--- src/rtl/s5s_dpr_pkg.sv ---
// Shared types and constants for the DPR round-robin arbiter.
// Holds the FSM state type, the default command width and the DPR command encodings.
package s5s_dpr_pkg;

    localparam int DPR_CMD_W = 2;

    typedef enum logic [0:0] {
        IDLE = 1'b0,
        WAIT = 1'b1
    } state_e;

    localparam logic [DPR_CMD_W-1:0] DPR_CMD_NOP = 2'b00;
    localparam logic [DPR_CMD_W-1:0] DPR_CMD_RD  = 2'b01;
    localparam logic [DPR_CMD_W-1:0] DPR_CMD_WR  = 2'b10;
    localparam logic [DPR_CMD_W-1:0] DPR_CMD_RMW = 2'b11;

    // Owner index width; a 1-bit index is kept even for degenerate sizes.
    function automatic int own_w(input int nreq);
        return (nreq > 1) ? $clog2(nreq) : 1;
    endfunction

endpackage

--- src/rtl/s5s_dpr_arb_if.sv ---
// Bundle of upstream requester and downstream DPR target signals around the arbiter.
// The slave modport is the arbiter's view; master is the requester/target side.
interface s5s_dpr_arb_if
    import s5s_dpr_pkg::*;
#(
    parameter int NREQ  = 4,
    parameter int CMD_W = DPR_CMD_W
);
    localparam int OWN_W = own_w(NREQ);

    logic [NREQ-1:0]       s_req;
    logic [NREQ*CMD_W-1:0] s_cmd;
    logic [NREQ-1:0]       s_rdy;
    logic [NREQ-1:0]       s_err;
    logic                  m_req;
    logic [CMD_W-1:0]      m_cmd;
    logic                  m_rdy;
    logic                  busy;
    logic [OWN_W-1:0]      owner;
    logic                  timeout_seen;

    modport master (
        output s_req, s_cmd, m_rdy,
        input  s_rdy, s_err, m_req, m_cmd, busy, owner, timeout_seen
    );

    modport slave (
        input  s_req, s_cmd, m_rdy,
        output s_rdy, s_err, m_req, m_cmd, busy, owner, timeout_seen
    );

endinterface

--- src/rtl/s5s_dpr_rr_pick.sv ---
// Combinational round-robin picker: first pending slot at or after ptr_i, wrapping.
// valid_o is low when nothing is pending; idx_o is then zero.
module s5s_dpr_rr_pick
    import s5s_dpr_pkg::*;
#(
    parameter int NREQ  = 4,
    parameter int OWN_W = own_w(NREQ)
) (
    input  logic [NREQ-1:0]  pend_i,
    input  logic [OWN_W-1:0] ptr_i,
    output logic             valid_o,
    output logic [OWN_W-1:0] idx_o
);

    function automatic logic [OWN_W-1:0] slot(input logic [OWN_W-1:0] ptr, input int k);
        int s;
        s = (int'(ptr) + k) % NREQ;
        return OWN_W'(s);
    endfunction

    // Walk offsets from the far end back to zero so the nearest pending slot wins.
    always_comb begin
        valid_o = 1'b0;
        idx_o   = '0;
        for (int k = NREQ - 1; k >= 0; k--) begin
            if (pend_i[slot(ptr_i, k)]) begin
                valid_o = 1'b1;
                idx_o   = slot(ptr_i, k);
            end
        end
    end

endmodule

--- src/rtl/s5s_dpr_arb.sv ---
// Round-robin arbiter sharing one DPR target among NREQ requesters, one transaction at a time.
// Requests are latched per requester, replayed downstream, and aborted by a watchdog on silence.
module s5s_dpr_arb
    import s5s_dpr_pkg::*;
#(
    parameter int NREQ    = 4,
    parameter int CMD_W   = DPR_CMD_W,
    parameter int TIMEOUT = 256
) (
    input  logic          clk,
    input  logic          rstn,
    s5s_dpr_arb_if.slave  bus
);

    localparam int OWN_W = own_w(NREQ);
    localparam int WD_W  = (TIMEOUT > 1) ? $clog2(TIMEOUT) : 1;

    state_e                     state_q, state_d;
    logic [NREQ-1:0]            pend_q, pend_d;
    logic [NREQ-1:0][CMD_W-1:0] cmd_q, cmd_d;
    logic [OWN_W-1:0]           rr_ptr_q, rr_ptr_d;
    logic [OWN_W-1:0]           owner_q, owner_d;
    logic                       m_req_q, m_req_d;
    logic [CMD_W-1:0]           m_cmd_q, m_cmd_d;
    logic [NREQ-1:0]            s_rdy_q, s_rdy_d;
    logic [NREQ-1:0]            s_err_q, s_err_d;
    logic                       timeout_seen_q, timeout_seen_d;
    logic [WD_W-1:0]            wd_cnt_q, wd_cnt_d;

    logic                       pick_valid;
    logic [OWN_W-1:0]           pick_idx;
    logic                       rsp_ok;
    logic                       wd_fire;

    s5s_dpr_rr_pick #(
        .NREQ  (NREQ),
        .OWN_W (OWN_W)
    ) u_pick (
        .pend_i  (pend_q),
        .ptr_i   (rr_ptr_q),
        .valid_o (pick_valid),
        .idx_o   (pick_idx)
    );

    // The target may only answer from the cycle after m_req onwards.
    assign rsp_ok  = bus.m_rdy && !m_req_q;
    assign wd_fire = (TIMEOUT > 0) && (wd_cnt_q == WD_W'(TIMEOUT - 1)) && !rsp_ok;

    function automatic logic [OWN_W-1:0] next_ptr(input logic [OWN_W-1:0] cur);
        return (cur == OWN_W'(NREQ - 1)) ? '0 : cur + 1'b1;
    endfunction

    always_comb begin
        state_d        = state_q;
        pend_d         = pend_q | (bus.s_req & ~pend_q);
        cmd_d          = cmd_q;
        rr_ptr_d       = rr_ptr_q;
        owner_d        = owner_q;
        m_req_d        = 1'b0;
        m_cmd_d        = m_cmd_q;
        s_rdy_d        = '0;
        s_err_d        = '0;
        timeout_seen_d = timeout_seen_q;
        wd_cnt_d       = wd_cnt_q;

        for (int i = 0; i < NREQ; i++) begin
            if (bus.s_req[i] && !pend_q[i]) begin
                cmd_d[i] = bus.s_cmd[i*CMD_W +: CMD_W];
            end
        end

        unique case (state_q)
            IDLE: begin
                if (pick_valid) begin
                    owner_d  = pick_idx;
                    m_req_d  = 1'b1;
                    m_cmd_d  = cmd_q[pick_idx];
                    wd_cnt_d = '0;
                    state_d  = WAIT;
                end
            end
            WAIT: begin
                wd_cnt_d = wd_cnt_q + 1'b1;
                // A normal answer in the watchdog's last cycle still wins over the abort.
                if (rsp_ok || wd_fire) begin
                    s_rdy_d[owner_q] = 1'b1;
                    s_err_d[owner_q] = wd_fire;
                    timeout_seen_d   = timeout_seen_q | wd_fire;
                    pend_d[owner_q]  = 1'b0;
                    rr_ptr_d         = next_ptr(owner_q);
                    state_d          = IDLE;
                end
            end
            default: state_d = IDLE;
        endcase
    end

    always_ff @(posedge clk or negedge rstn) begin
        if (!rstn) begin
            state_q        <= IDLE;
            pend_q         <= '0;
            cmd_q          <= '0;
            rr_ptr_q       <= '0;
            owner_q        <= '0;
            m_req_q        <= 1'b0;
            m_cmd_q        <= '0;
            s_rdy_q        <= '0;
            s_err_q        <= '0;
            timeout_seen_q <= 1'b0;
            wd_cnt_q       <= '0;
        end else begin
            state_q        <= state_d;
            pend_q         <= pend_d;
            cmd_q          <= cmd_d;
            rr_ptr_q       <= rr_ptr_d;
            owner_q        <= owner_d;
            m_req_q        <= m_req_d;
            m_cmd_q        <= m_cmd_d;
            s_rdy_q        <= s_rdy_d;
            s_err_q        <= s_err_d;
            timeout_seen_q <= timeout_seen_d;
            wd_cnt_q       <= wd_cnt_d;
        end
    end

    assign bus.s_rdy        = s_rdy_q;
    assign bus.s_err        = s_err_q;
    assign bus.m_req        = m_req_q;
    assign bus.m_cmd        = m_cmd_q;
    assign bus.busy         = (state_q == WAIT);
    assign bus.owner        = owner_q;
    assign bus.timeout_seen = timeout_seen_q;

endmodule

--- src/flat_wrapper.sv ---
// flat-port wrapper written by rule: the top's interface ports become plain ports
module s5s_dpr_arb_flat import s5s_dpr_pkg::*;
#(
    parameter int NREQ    = 4,
    parameter int CMD_W   = DPR_CMD_W,
    parameter int TIMEOUT = 256
)
  (clk, rstn, bus_s_req, bus_s_cmd, bus_m_rdy, bus_s_rdy, bus_s_err, bus_m_req, bus_m_cmd, bus_busy, bus_owner, bus_timeout_seen);
  s5s_dpr_arb_if #(.NREQ(NREQ), .CMD_W(CMD_W)) bus_i ();
  input  logic clk;
  input  logic rstn;
  input wire logic [$bits(bus_i.s_req)-1:0] bus_s_req;
  input wire logic [$bits(bus_i.s_cmd)-1:0] bus_s_cmd;
  input wire logic [$bits(bus_i.m_rdy)-1:0] bus_m_rdy;
  output wire logic [$bits(bus_i.s_rdy)-1:0] bus_s_rdy;
  output wire logic [$bits(bus_i.s_err)-1:0] bus_s_err;
  output wire logic [$bits(bus_i.m_req)-1:0] bus_m_req;
  output wire logic [$bits(bus_i.m_cmd)-1:0] bus_m_cmd;
  output wire logic [$bits(bus_i.busy)-1:0] bus_busy;
  output wire logic [$bits(bus_i.owner)-1:0] bus_owner;
  output wire logic [$bits(bus_i.timeout_seen)-1:0] bus_timeout_seen;
  assign bus_i.s_req = bus_s_req;
  assign bus_i.s_cmd = bus_s_cmd;
  assign bus_i.m_rdy = bus_m_rdy;
  assign bus_s_rdy = bus_i.s_rdy;
  assign bus_s_err = bus_i.s_err;
  assign bus_m_req = bus_i.m_req;
  assign bus_m_cmd = bus_i.m_cmd;
  assign bus_busy = bus_i.busy;
  assign bus_owner = bus_i.owner;
  assign bus_timeout_seen = bus_i.timeout_seen;
  s5s_dpr_arb #(.NREQ(NREQ), .CMD_W(CMD_W), .TIMEOUT(TIMEOUT)) u_core (.clk(clk), .rstn(rstn), .bus(bus_i));
endmodule
--- config.mk ---
export PLATFORM = asap7
export DESIGN_NAME = s5s_dpr_arb_flat
export DESIGN_NICKNAME = d
export VERILOG_FILES = /design/src/rtl/s5s_dpr_pkg.sv /design/src/rtl/s5s_dpr_arb_if.sv /design/src/rtl/s5s_dpr_rr_pick.sv /design/src/rtl/s5s_dpr_arb.sv /design/src/flat_wrapper.sv
export SDC_FILE = /design/constraint.sdc
export NUM_CORES = 1
export LEC_CHECK = 0
export BUFFER_PORTS_ARGS = -buffer_cell BUFx4_ASAP7_75t_R
export CAP_MARGIN = 20
export CELL_PAD_IN_SITES_DETAIL_PLACEMENT = 0
export CELL_PAD_IN_SITES_GLOBAL_PLACEMENT = 1
export CORE_UTILIZATION = 46
export CORNER = BC
export CTS_CLUSTER_DIAMETER = 50
export CTS_CLUSTER_SIZE = 12
export DETAILED_ROUTE_END_ITERATION = 7
export GPL_TIMING_DRIVEN = 0
export HOLD_SLACK_MARGIN = 5.0
export PLACE_DENSITY = 0.79
export SLEW_MARGIN = 20
export SYNTH_ARGS = -nofsm -noshare
export SYNTH_HDL_FRONTEND = slang
export SYNTH_SLANG_ARGS = --single-unit
--- constraint.sdc ---
# times in ps, capacitances in fF
create_clock -name clk -period 237 [get_ports clk]
set_input_delay 47.4 -clock clk [delete_from_list [all_inputs] [get_ports clk]]
set_output_delay 47.4 -clock clk [all_outputs]
set_load 3 [all_outputs]
==> results.txt, run 1 <==
Status: complete, no violations
Global-route wire length before repair: 776 microns
Synthesized area: 26.0 sq um
Worst setup startpoint: u_core.bus.busy
Max IR drop VDD: 4.67 mV
Fraction of layout instances using a drive strength above 1: 28.9%
Placed Cells: 296
Vias in the first global route: 1,737
Post-CTS sizing: 0
Worst Tran Pin Value: 69.6 ps
I/O Pins: 30
Routed Antenna Nets: 0
Post-Route Setup TNS: 0 ps
Die W: 9.52 microns
DR WL/cell: 1.48 microns
Largest delay share family, worst path: simple AND/OR/NAND/NOR gates
Clock tree sinks: 37
Fin crit period: 215 ps
Final layout net count: 264
Adder-Cell Fraction of Synth Area: 0%
Synth Register Bits: 37
Simple logic cell fraction of the synthesized area: 16.0%
Post-route clock skew: 3.78 ps
Largest net degree at the start of global routing: 38
Crit. End Element: register
Starting DRC count in detailed routing: 26
CP Class: reg2reg
Slowest-stage cell, CP: DFFASRHQNx1
Ys Warns: 1
CTS tree: built
Worst-Skew Late Latency: 38 ps
R2R cell count: 7
Startpoint types: register
WP data required: 263 ps
Final WL: 449 microns
RSZ-0062 raised after global routing: false
Most used cell, CP: OR4x1
Crit path largest cell delay: 44 ps
Max Fanout on Critical Path: 10
Max Freq: 4660 MHz
Cts bufs inserted: 5
Max-cap viol count: 0
Worst-path clk slew: 24 ps
Initial Utilization: 47.9%
FP Rows: 27
Largest family of logic cells by synthesized area: compound AO/OA/AOI/OAI gates
CTS root buffer: BUFx2
Post-synthesis sequential area ratio: 53.9%
Cts hold-fix bufs: 0
Post-synthesis compound-gate area fraction: 22.7%
GRT Overall Usage: 6.87%
Worst r2r src: u_core.bus.busy
Final Non-Filler Cells: 303
H-tree depth: 2
Reg-to-reg endpoint: u_core.bus.s_rdy[3]
Xor/xnor share of the synthesized area: 0%
Drt drc: 0
Crit-path cells: BUFx4f -> OR4x1 -> OR4x1 -> OA21x2 -> BUFx6f -> OR3x1 -> INVx1
Via count of the routed design: 1,764
Final Setup Violations: 0
PortBufs: 29
Final hold violations: 0
Area grow syn2layout: 25.8%
Buf+Inv Stages, Crit Path: 3
Final Wtd Congestion: 0.523
Max Root-Sink Buffers: 2
Gr ovfl total: 0
Crit. path cell count: 7
Max Slew Vio Count: 0
Crit path capture: u_core.bus.s_rdy[3]
Worst slew margin: 78.3%
Leakage power: 15.1 nW
Setup Buffers After CTS: 0
Distinct cells, synth: 25
Tcrit/Tclk final: 90.5%
DR pass1 iterations: 2
Ant diodes: 0
Die ar.: 90.7 sq um
Hold Crit Class: in2async
Core Region: 54.3 sq um
Vias per inst: 5.82
PD cells: 25,800 mW/mm^2
Die height: 9.52 microns
Mapped Avg Cell Area: 0.147 sq um
Mapped Cells: 177
Critical Path AT: 241 ps
Flop2flop setup slack: 22 ps
Post-DP HPWL: 354 microns
cell usage after synthesis (all sizes together):
cell type	number	area [sq um]
OAI21	6	0.700
INV	32	1.40
OR2	3	0.262
AND2	6	0.525
DFFASRHQN	37	14.0
OA22	2	0.292
AND3	4	0.350
AO22	1	0.131
NAND2	14	1.22
AO221	1	0.146
OR4	3	0.306
AO21	18	1.57
AND4	1	0.102
AOI21	6	0.700
OA211	4	0.467
AO32	1	0.117
BUF	5	0.496
NOR2	9	0.787
OA222	2	0.350
OA21	14	1.43
TIEHI	1	0.0437
OR3	7	0.612
state kept, by name (all words and copies together), names as in the netlist:
name and count:
u_core.bus.busy 1, u_core.bus.m_cmd 2, u_core.bus.m_req 1, u_core.bus.owner 2, u_core.bus.s_err 4, u_core.bus.s_rdy 4, u_core.bus.timeout_seen 1, u_core.cmd_q 8
u_core.pend_q 4, u_core.rr_ptr_q 2, u_core.wd_cnt_q 8
worst min-delay path by stage:
| stage | from | endpoint | slack [ps] | cells after the start |
|---|---|---|---|---|
| after floorplan | rstn | u_core.bus.busy | 30 | 0 |
| after global placement | u_core.bus.timeout_seen | u_core.bus.timeout_seen | 37 | 1 |
| after detailed placement | u_core.bus.timeout_seen | u_core.bus.timeout_seen | 38 | 1 |
| after CTS | rstn | u_core.cmd_q[2] | 19 | 1 |
| after global routing | rstn | u_core.bus.m_cmd[0] | 16 | 1 |
| final | rstn | u_core.cmd_q[2] | 16 | 1 |
worst register-to-register path: stages, from the launching register on:
cell,delay [ps]
DFFASRHQNx1,44
BUFx4f,21
OR4x1,36
OR4x1,37
OA21x2,19
BUFx6f,15
OR3x1,24
INVx1,8
placed cells by master (no fill, tap or decap), drive strengths merged:
cell / count
AO21: 18
DFFASRHQN: 37
OR2: 3
AOI21: 6
AO22: 1
NOR2: 9
INV: 32
OAI21: 6
AO32: 1
AND2: 6
OR3: 7
NAND2: 14
BUF: 41
AND4: 1
OR4: 3
OA21: 14
OA22: 2
AO221: 1
OA222: 2
AND3: 4
OA211: 4
TIEHI: 37
layout make-up:
type                    instances  area, sq um
flip-flops and latches         37         14.0
plain buffers                   5        0.496
fillers                       312         21.6
inverters                      32         1.40
well taps                      54         1.57
repair buffers                 29         2.96
tie cells                      37         1.62
clock buffers                   7        0.612
multi-input cells             102         10.1
metrics by stage:
stage | worst slack, ps | util [%] | power (mW) | hold slack, ps | cell area (sq um)
after floorplan | 36.7 | - | 0.649 | 30.5 | 27.6
after global placement | 26.9 | 59.2 | 0.719 | 37.5 | 32.1
after detailed placement | 25.9 | 59.2 | 0.726 | 38.1 | 32.1
after CTS | 22.5 | 60.3 | 0.847 | 18.9 | 32.8
after global routing | 17.2 | 60.3 | 0.876 | 15.7 | 32.8
final | 22.5 | 60.3 | 0.844 | 16.4 | 32.8
where the power goes:
part           internal, mW  switching, mW  total, mW  leakage [nW]
Sequential            0.296         0.0651      0.362          4.22
Clock                0.0527         0.0716      0.124         0.413
Combinational         0.181          0.177      0.358          10.5
per-layer routing:
layer	routed length (microns)	share of wire [%]	vias to the layer above	global-route usage, %
M1	-	-	689	-
M2	164	37	972	14.2
M3	227	51	82	13.8
M4	37	8.2	21	2.89
M5	19	4.2	0	2.78
M6	0	0	0	0
M7	0	0	-	0
logic make-up (layout without fill, tap and decap cells):
group	after synthesis	in the layout
AOI/OAI and AO/OA	55	55
and+or+nand+nor	47	47
DFF	37	37
buffers and inverters	37	73
other	1	37
Note: power is estimated with default switching activity, not from simulation.
==> run 2: changes to the inputs <==
--- a/config.mk
+++ b/config.mk
@@ -5,6 +5,7 @@
 export SDC_FILE = /design/constraint.sdc
 export NUM_CORES = 1
 export LEC_CHECK = 0
+export ABC_AREA = 1
 export BUFFER_PORTS_ARGS = -buffer_cell BUFx4_ASAP7_75t_R
 export CAP_MARGIN = 20
 export CELL_PAD_IN_SITES_DETAIL_PLACEMENT = 0
==> run 2 against run 1 <==
Effect of this change: sequential share of layout area down 6.0 points; critical endpoint is now u_core.bus.m_cmd[1]; largest cell class unchanged; critical path type unchanged; fmax down 7.1%; hold slack lost 1.3 ps; clock skew about the same.
==> results.txt, run 2 <==
Crit. End Element: register
Post-DP HPWL: 382 microns (+8.0%)
Pint: 675 uW (+27%)
Final Wtd Congestion: 0.525 (+0.46%)
Commonest non-fill, non-tap cell in the layout: INVx1
DR WL/cell: 1.33 microns (-11%)
Die ar.: 102 sq um (+13%)
Mapped Cells: 221 (+25%)
Ys Warns: 1 (unchanged)
Synthesized area: 30.3 sq um (+16%)
Post-Place Worst Slack: 8.75 ps (-17.1 ps)
Status: complete, no violations
Cell with the most instances after synthesis: INVx1
Synth Register Bits: 37 (unchanged)
Ant diodes: 0 (unchanged)
H-tree depth: 2 (unchanged)
Distinct cells, synth: 24 (-4.0%)
Placed Cells: 344 (+16%)
Biggest area consumer among synthesized cells: DFFASRHQNx1
Max Root-Sink Buffers: 2 (unchanged)
WP data required: 261 ps (-2 ps)
Top flop regs: u_core.cmd_q (8), u_core.wd_cnt_q (8)
Die height: 10.1 microns (+6.2%)
Hold Crit Class: in2async
Cts hold-fix bufs: 0 (unchanged)
Max IR drop VDD: 5.88 mV (+26%)
Mapped Avg Cell Area: 0.137 sq um (-6.8%)
GRT Overall Usage: 6.33% (-0.54 points)
Via count of the routed design: 1,996 (+13%)
Pwr Total: 1.26 mW (+49%)
Final WS setup: 6.17 ps (-16.3 ps)
Synth top area cells: DFFASRHQNx1, NOR2x1, AOI21x1
Vias in the first global route: 1,889 (+8.8%)
Final hold violations: 0 (unchanged)
Final core utilization: 60.5% (+0.21 points)
CTS root buffer: BUFx2
Area grow syn2layout: 25.8% (about the same)
Max Fanout on Critical Path: 8 (-2)
Drt drc: 0 (unchanged)
Final layout net count: 316 (+20%)
Sequential share of power: 29.0% (-14 points)
Worst Tran Pin Value: 76.5 ps (+6.96 ps)
Synth Flop Type: DFFASRHQNx1
Starting DRC count in detailed routing: 29 (+12%)
Max Freq: 4330 MHz (-7.1%)
Worst-path clk slew: 24 ps (about the same)
Commonest non-fill, non-tap cells in the layout: INVx1, DFFASRHQNx1, TIEHIx1
DR pass1 iterations: 3 (+1)
Leakage power: 18.7 nW (+24%)
Final WL: 477 microns (+6.2%)
Final Setup Violations: 0 (unchanged)
Clock tree sinks: 37 (unchanged)
Fraction of layout instances using a drive strength above 1: 27.5% (-1.4 points)
Area of the multi-input gates: 13.8 sq um (+37%)
CP Class: reg2reg
FFs w/ async S/R, synth: 100% (unchanged)
Gr ovfl total: 0 (unchanged)
Startpoint types: register
Max-cap viol count: 0 (unchanged)
Switching Fraction: 46.4% (+9.2 points)
PD cells: 33,000 mW/mm^2 (+28%)
Post-synthesis sequential area ratio: 46.3% (-7.6 points)
Max Slew Vio Count: 0 (unchanged)
Post-route clock skew: 3.74 ps (-0.0425 ps)
PortBufs: 29 (unchanged)
RSZ-0062 raised after global routing: false
Combinational power share: 60.6% (+18 points)
Clk network pwr share: 10.4% (-4.3 points)
Initial Utilization: 48.1% (+0.16 points)
CTS tree: built
Tcrit/Tclk final: 97.4% (+6.9 points)
Top cells by count, synth: INVx1, DFFASRHQNx1, NOR2x1, AO21x1, AOI21x1
Top cell type's share of synthesized area: 46.3% (-7.6 points)
Largest net degree at the start of global routing: 38 (unchanged)
I/O Pins: 30 (unchanged)
Worst-Skew Late Latency: 38 ps (about the same)
Routed Antenna Nets: 0 (unchanged)
Fin crit period: 231 ps (+16.3 ps)
Switch Pwr: 584 uW (+86%)
Critical Path AT: 255 ps (+14 ps)
FP Rows: 29 (+7.4%)
Vias per inst: 5.54 (-4.8%)
Global-route wire length before repair: 822 microns (+5.9%)
Core Region: 63.0 sq um (+16%)
Flop2flop setup slack: 6 ps (-16 ps)
Worst slew margin: 76.1% (-2.2 points)
Cts bufs inserted: 5 (unchanged)
Sequential Area: 14.0 sq um (unchanged)
Post-Route Setup TNS: 0 ps (unchanged)
Final Non-Filler Cells: 360 (+19%)
Die W: 10.1 microns (+6.2%)
Filler Cells Inserted: 367 (+18%)
run 2: critical path: stages, from the launching register on:
cell and delay (ps):
DFFASRHQNx1 57, BUFx12 29, XNOR2x1 24, NOR2x2 12, NOR2x1 11, AOI21x1 13, NAND2x2 11, NAND2x2 19
INVx4 8, NAND2x1 10, AOI21x1 10, AOI21x1 10
run 2: cell families (layout without fill, tap and decap cells):
family	after synthesis	in the layout	share of synthesized area, %
compound gates	53	53	18.8
simple gates	79	79	24.9
buf+inv	49	94	8.71
xor+xnor	2	2	1.11
flops	37	37	46.3
other cells	1	37	0.144
run 2: power by group through the flow:
stage	Sequential [mW]	Combinational (mW)	Clock, mW
3_5_place_dp	0.372	0.709	0
6_report	0.365	0.763	0.130
5_1_grt	0.370	0.800	0.141
3_3_place_gp	0.371	0.706	0
2_1_floorplan	0.366	0.619	0
4_1_cts	0.365	0.711	0.134
run 2: timing repair:
action	in CTS	in global routing
setup buffers	0	8
endpoints found under the hold margin	0	0
endpoints found under the setup margin	0	2
resized for setup	0	6
run 2: path summary, 6_finish.rpt:
check / start / to / depth (start not counted)
max: u_core.rr_ptr_q[0] / u_core.bus.m_cmd[1] / 11
min in group clk: bus_s_req[0] / u_core.pend_q[0] / 3
max reg2reg: u_core.rr_ptr_q[0] / u_core.bus.m_cmd[1] / 11
max in group asynchronous: rstn / u_core.pend_q[0] / 1
min reg2reg: u_core.bus.timeout_seen / u_core.bus.timeout_seen / 2
min: rstn / u_core.cmd_q[1] / 1
run 2: final cells by class:
cell class	count	share of cell area, %
Buffer	5	1.49
Clock buffer	7	1.61
Clock inverter	1	0.191
Inverter	44	5.39
Multi-Input combinational cell	134	36.3
Sequential cell	37	36.8
Tap cell	58	4.44
Tie cell	37	4.24
Timing Repair Buffer	37	9.60
run 2: per-layer routing:
layer / vias to the layer above / track usage (%) / wire (microns)
M7: - / 0 / 0
M6: 0 / 0 / 0
M5: 0 / 1.99 / 16
M4: 18 / 2.68 / 36
M3: 63 / 12.4 / 234
M2: 1099 / 14.0 / 189
M1: 816 / - / -
run 2: metrics by stage:
step / hold slack [ps] / area [sq um]
2_1_floorplan: 30.5 / 31.9
4_1_cts: 17.8 / 37.2
3_5_place_dp: 46.4 / 36.5
6_report: 15.1 / 38.1
5_1_grt: 15.3 / 38.1
3_3_place_gp: 46.2 / 36.5
==> run 3: changes to the inputs <==
--- a/config.mk
+++ b/config.mk
@@ -12,12 +12,14 @@
 export CELL_PAD_IN_SITES_GLOBAL_PLACEMENT = 1
 export CORE_UTILIZATION = 46
 export CORNER = BC
+export CTS_BUF_LIST = BUFx16f_ASAP7_75t_R
 export CTS_CLUSTER_DIAMETER = 50
 export CTS_CLUSTER_SIZE = 12
 export DETAILED_ROUTE_END_ITERATION = 7
 export GPL_TIMING_DRIVEN = 0
 export HOLD_SLACK_MARGIN = 5.0
 export PLACE_DENSITY = 0.79
+export RECOVER_POWER = 25
 export SLEW_MARGIN = 20
 export SYNTH_ARGS = -nofsm -noshare
 export SYNTH_HDL_FRONTEND = slang
==> run 3 against run 2 <==
Effect of this change: hold slack better by 19 ps; clock power increased by 130%; flip-flop and latch count is the same; via count down 1.2%; die area is the same; final area up 1.2%; largest cell class unchanged.
==> results.txt, run 3 (same netlist as run 2, synthesis figures left out) <==
Status: complete, no violations
Max Root-Sink Buffers: 2 (unchanged)
Final Wtd Congestion: 0.525 (unchanged)
Largest net degree at the start of global routing: 38 (unchanged)
Ant diodes: 0 (unchanged)
Final Instance Area: 38.6 sq um (+1.2%)
Max Fanout on Critical Path: 10 (+2)
Via count of the routed design: 1,973 (-1.2%)
Max IR drop VDD: 8.29 mV (+41%)
Worst slew margin: 61.9% (-14 points)
Core Region: 63.0 sq um (unchanged)
Die ar.: 102 sq um (unchanged)
Final Non-Filler Cells: 355 (-1.4%)
Drt drc: 0 (unchanged)
CP Class: reg2reg
FP Rows: 29 (unchanged)
Worst Tran Pin Value: 122 ps (+45.4 ps)
CTS tree: built
RSZ-0062 raised after global routing: false
Vias per inst: 5.56 (+0.24%)
M4 WL post-DR: 38 microns (+5.6%)
Final hold violations: 0 (unchanged)
Crit. End Element: register
PD cells: 35,900 mW/mm^2 (+8.8%)
Tcrit/Tclk final: 96.4% (-0.97 points)
I/O Pins: 30 (unchanged)
Hold_ws: 34.0 ps (+18.8 ps)
Area grow syn2layout: 27.4%
Final WS setup: 8.48 ps (+2.31 ps)
Highest routed layer: M5
Final WL: 475 microns (-0.42%)
DR WL/cell: 1.34 microns (+0.98%)
Die W: 10.1 microns (unchanged)
DR pass1 iterations: 3 (unchanged)
Placed Cells: 344 (unchanged)
Max Freq: 4380 MHz (+1.0%)
PortBufs: 29 (unchanged)
Vias in the first global route: 1,910 (+1.1%)
M2 wire length: 189 microns (unchanged)
Fin crit period: 229 ps (-2.31 ps)
Worst-path clk slew: 8 ps (-15 ps)
Placed Area: 36.5 sq um (unchanged)
Top flop regs: u_core.cmd_q (8), u_core.wd_cnt_q (8)
Cts hold-fix bufs: 0 (unchanged)
Post-Place Worst Slack: 8.75 ps (unchanged)
Clock tree sinks: 37 (unchanged)
Pwr Total: 1.39 mW (+10%)
H-tree depth: 2 (unchanged)
Worst-Skew Late Latency: 31 ps (-7 ps)
CTS root buffer: BUFx16f
GRT Overall Usage: 6.43% (+0.10 points)
Commonest non-fill, non-tap cell in the layout: INVx1
Global-route wire length before repair: 829 microns (+0.85%)
Gr ovfl total: 0 (unchanged)
Final core utilization: 61.3% (+0.74 points)
Hold Crit Class: in2reg
Startpoint types: register
Fraction of layout instances using a drive strength above 1: 24.9% (-2.6 points)
Post-DP HPWL: 382 microns (unchanged)
Post-Route Setup TNS: 0 ps (unchanged)
Final Setup Violations: 0 (unchanged)
Initial Utilization: 48.1% (unchanged)
Cts bufs inserted: 5 (unchanged)
Starting DRC count in detailed routing: 30 (+3.4%)
Leakage power: 19.4 nW (+3.5%)
Post-route clock skew: 2.23 ps (-1.51 ps)
Die height: 10.1 microns (unchanged)
Max Slew Vio Count: 0 (unchanged)
Max-cap viol count: 0 (unchanged)
Critical Path AT: 245 ps (-10 ps)
WL M3: 229 microns (-2.1%)
Commonest non-fill, non-tap cells in the layout: INVx1, DFFASRHQNx1, TIEHIx1
WP data required: 254 ps (-8 ps)
Final layout net count: 311 (-1.6%)
Routed Antenna Nets: 0 (unchanged)
-- run 3: what timing repair did --
item	4_1_cts	5_1_grt
gates resized for setup	0	1
endpoints found under the setup margin	0	2
setup buffers	0	3
-- run 3: report_power, final --
| part | leakage [nW] | switching (mW) | internal, mW |
|---|---|---|---|
| logic | 13.5 | 0.429 | 0.295 |
| clock network | 1.73 | 0.0969 | 0.196 |
| registers | 4.14 | 0.0666 | 0.303 |
-- run 3: routing by layer --
layer | track usage [%] | vias up
M5 | 2.24 | 0
M7 | 0 | -
M2 | 14.0 | 1076
M6 | 0 | 0
M1 | - | 807
M4 | 2.68 | 21
M3 | 12.6 | 69
-- run 3: area by class of cell --
class	count	area, sq um
sequential	37	14.0
timing repair buffer	32	3.19
clock inverter	3	0.175
buffer	5	0.598
multi-input combinational	134	13.6
tap	58	1.69
clock buffer	5	1.60
fill	367	24.4
tie	37	1.62
inverter	44	2.04
-- run 3: final timing paths --
check / startpoint / end / slack [ps] / cells after the start
hold reg to reg: u_core.bus.timeout_seen / u_core.bus.timeout_seen / 46 / 2
setup reg to reg: u_core.rr_ptr_q[0] / u_core.bus.m_cmd[1] / 8 / 11
max in group asynchronous: rstn / u_core.bus.s_err[1] / 173 / 1
min in group asynchronous: rstn / u_core.cmd_q[1] / 35 / 1
hold / removal: bus_s_cmd[7] / u_core.cmd_q[7] / 34 / 2
setup / recovery: u_core.rr_ptr_q[0] / u_core.bus.m_cmd[1] / 8 / 11
-- run 3: worst max-delay path, stage by stage (launching register included) --
cell,delay (ps)
DFFASRHQNx1,55
BUFx12f,23
XNOR2x1,25
NOR2x2,12
NOR2x1,11
AOI21x1,13
NAND2x2,12
NAND2x2,20
INVx4,8
NAND2x1,10
AOI21x1,10
AOI21x1,10
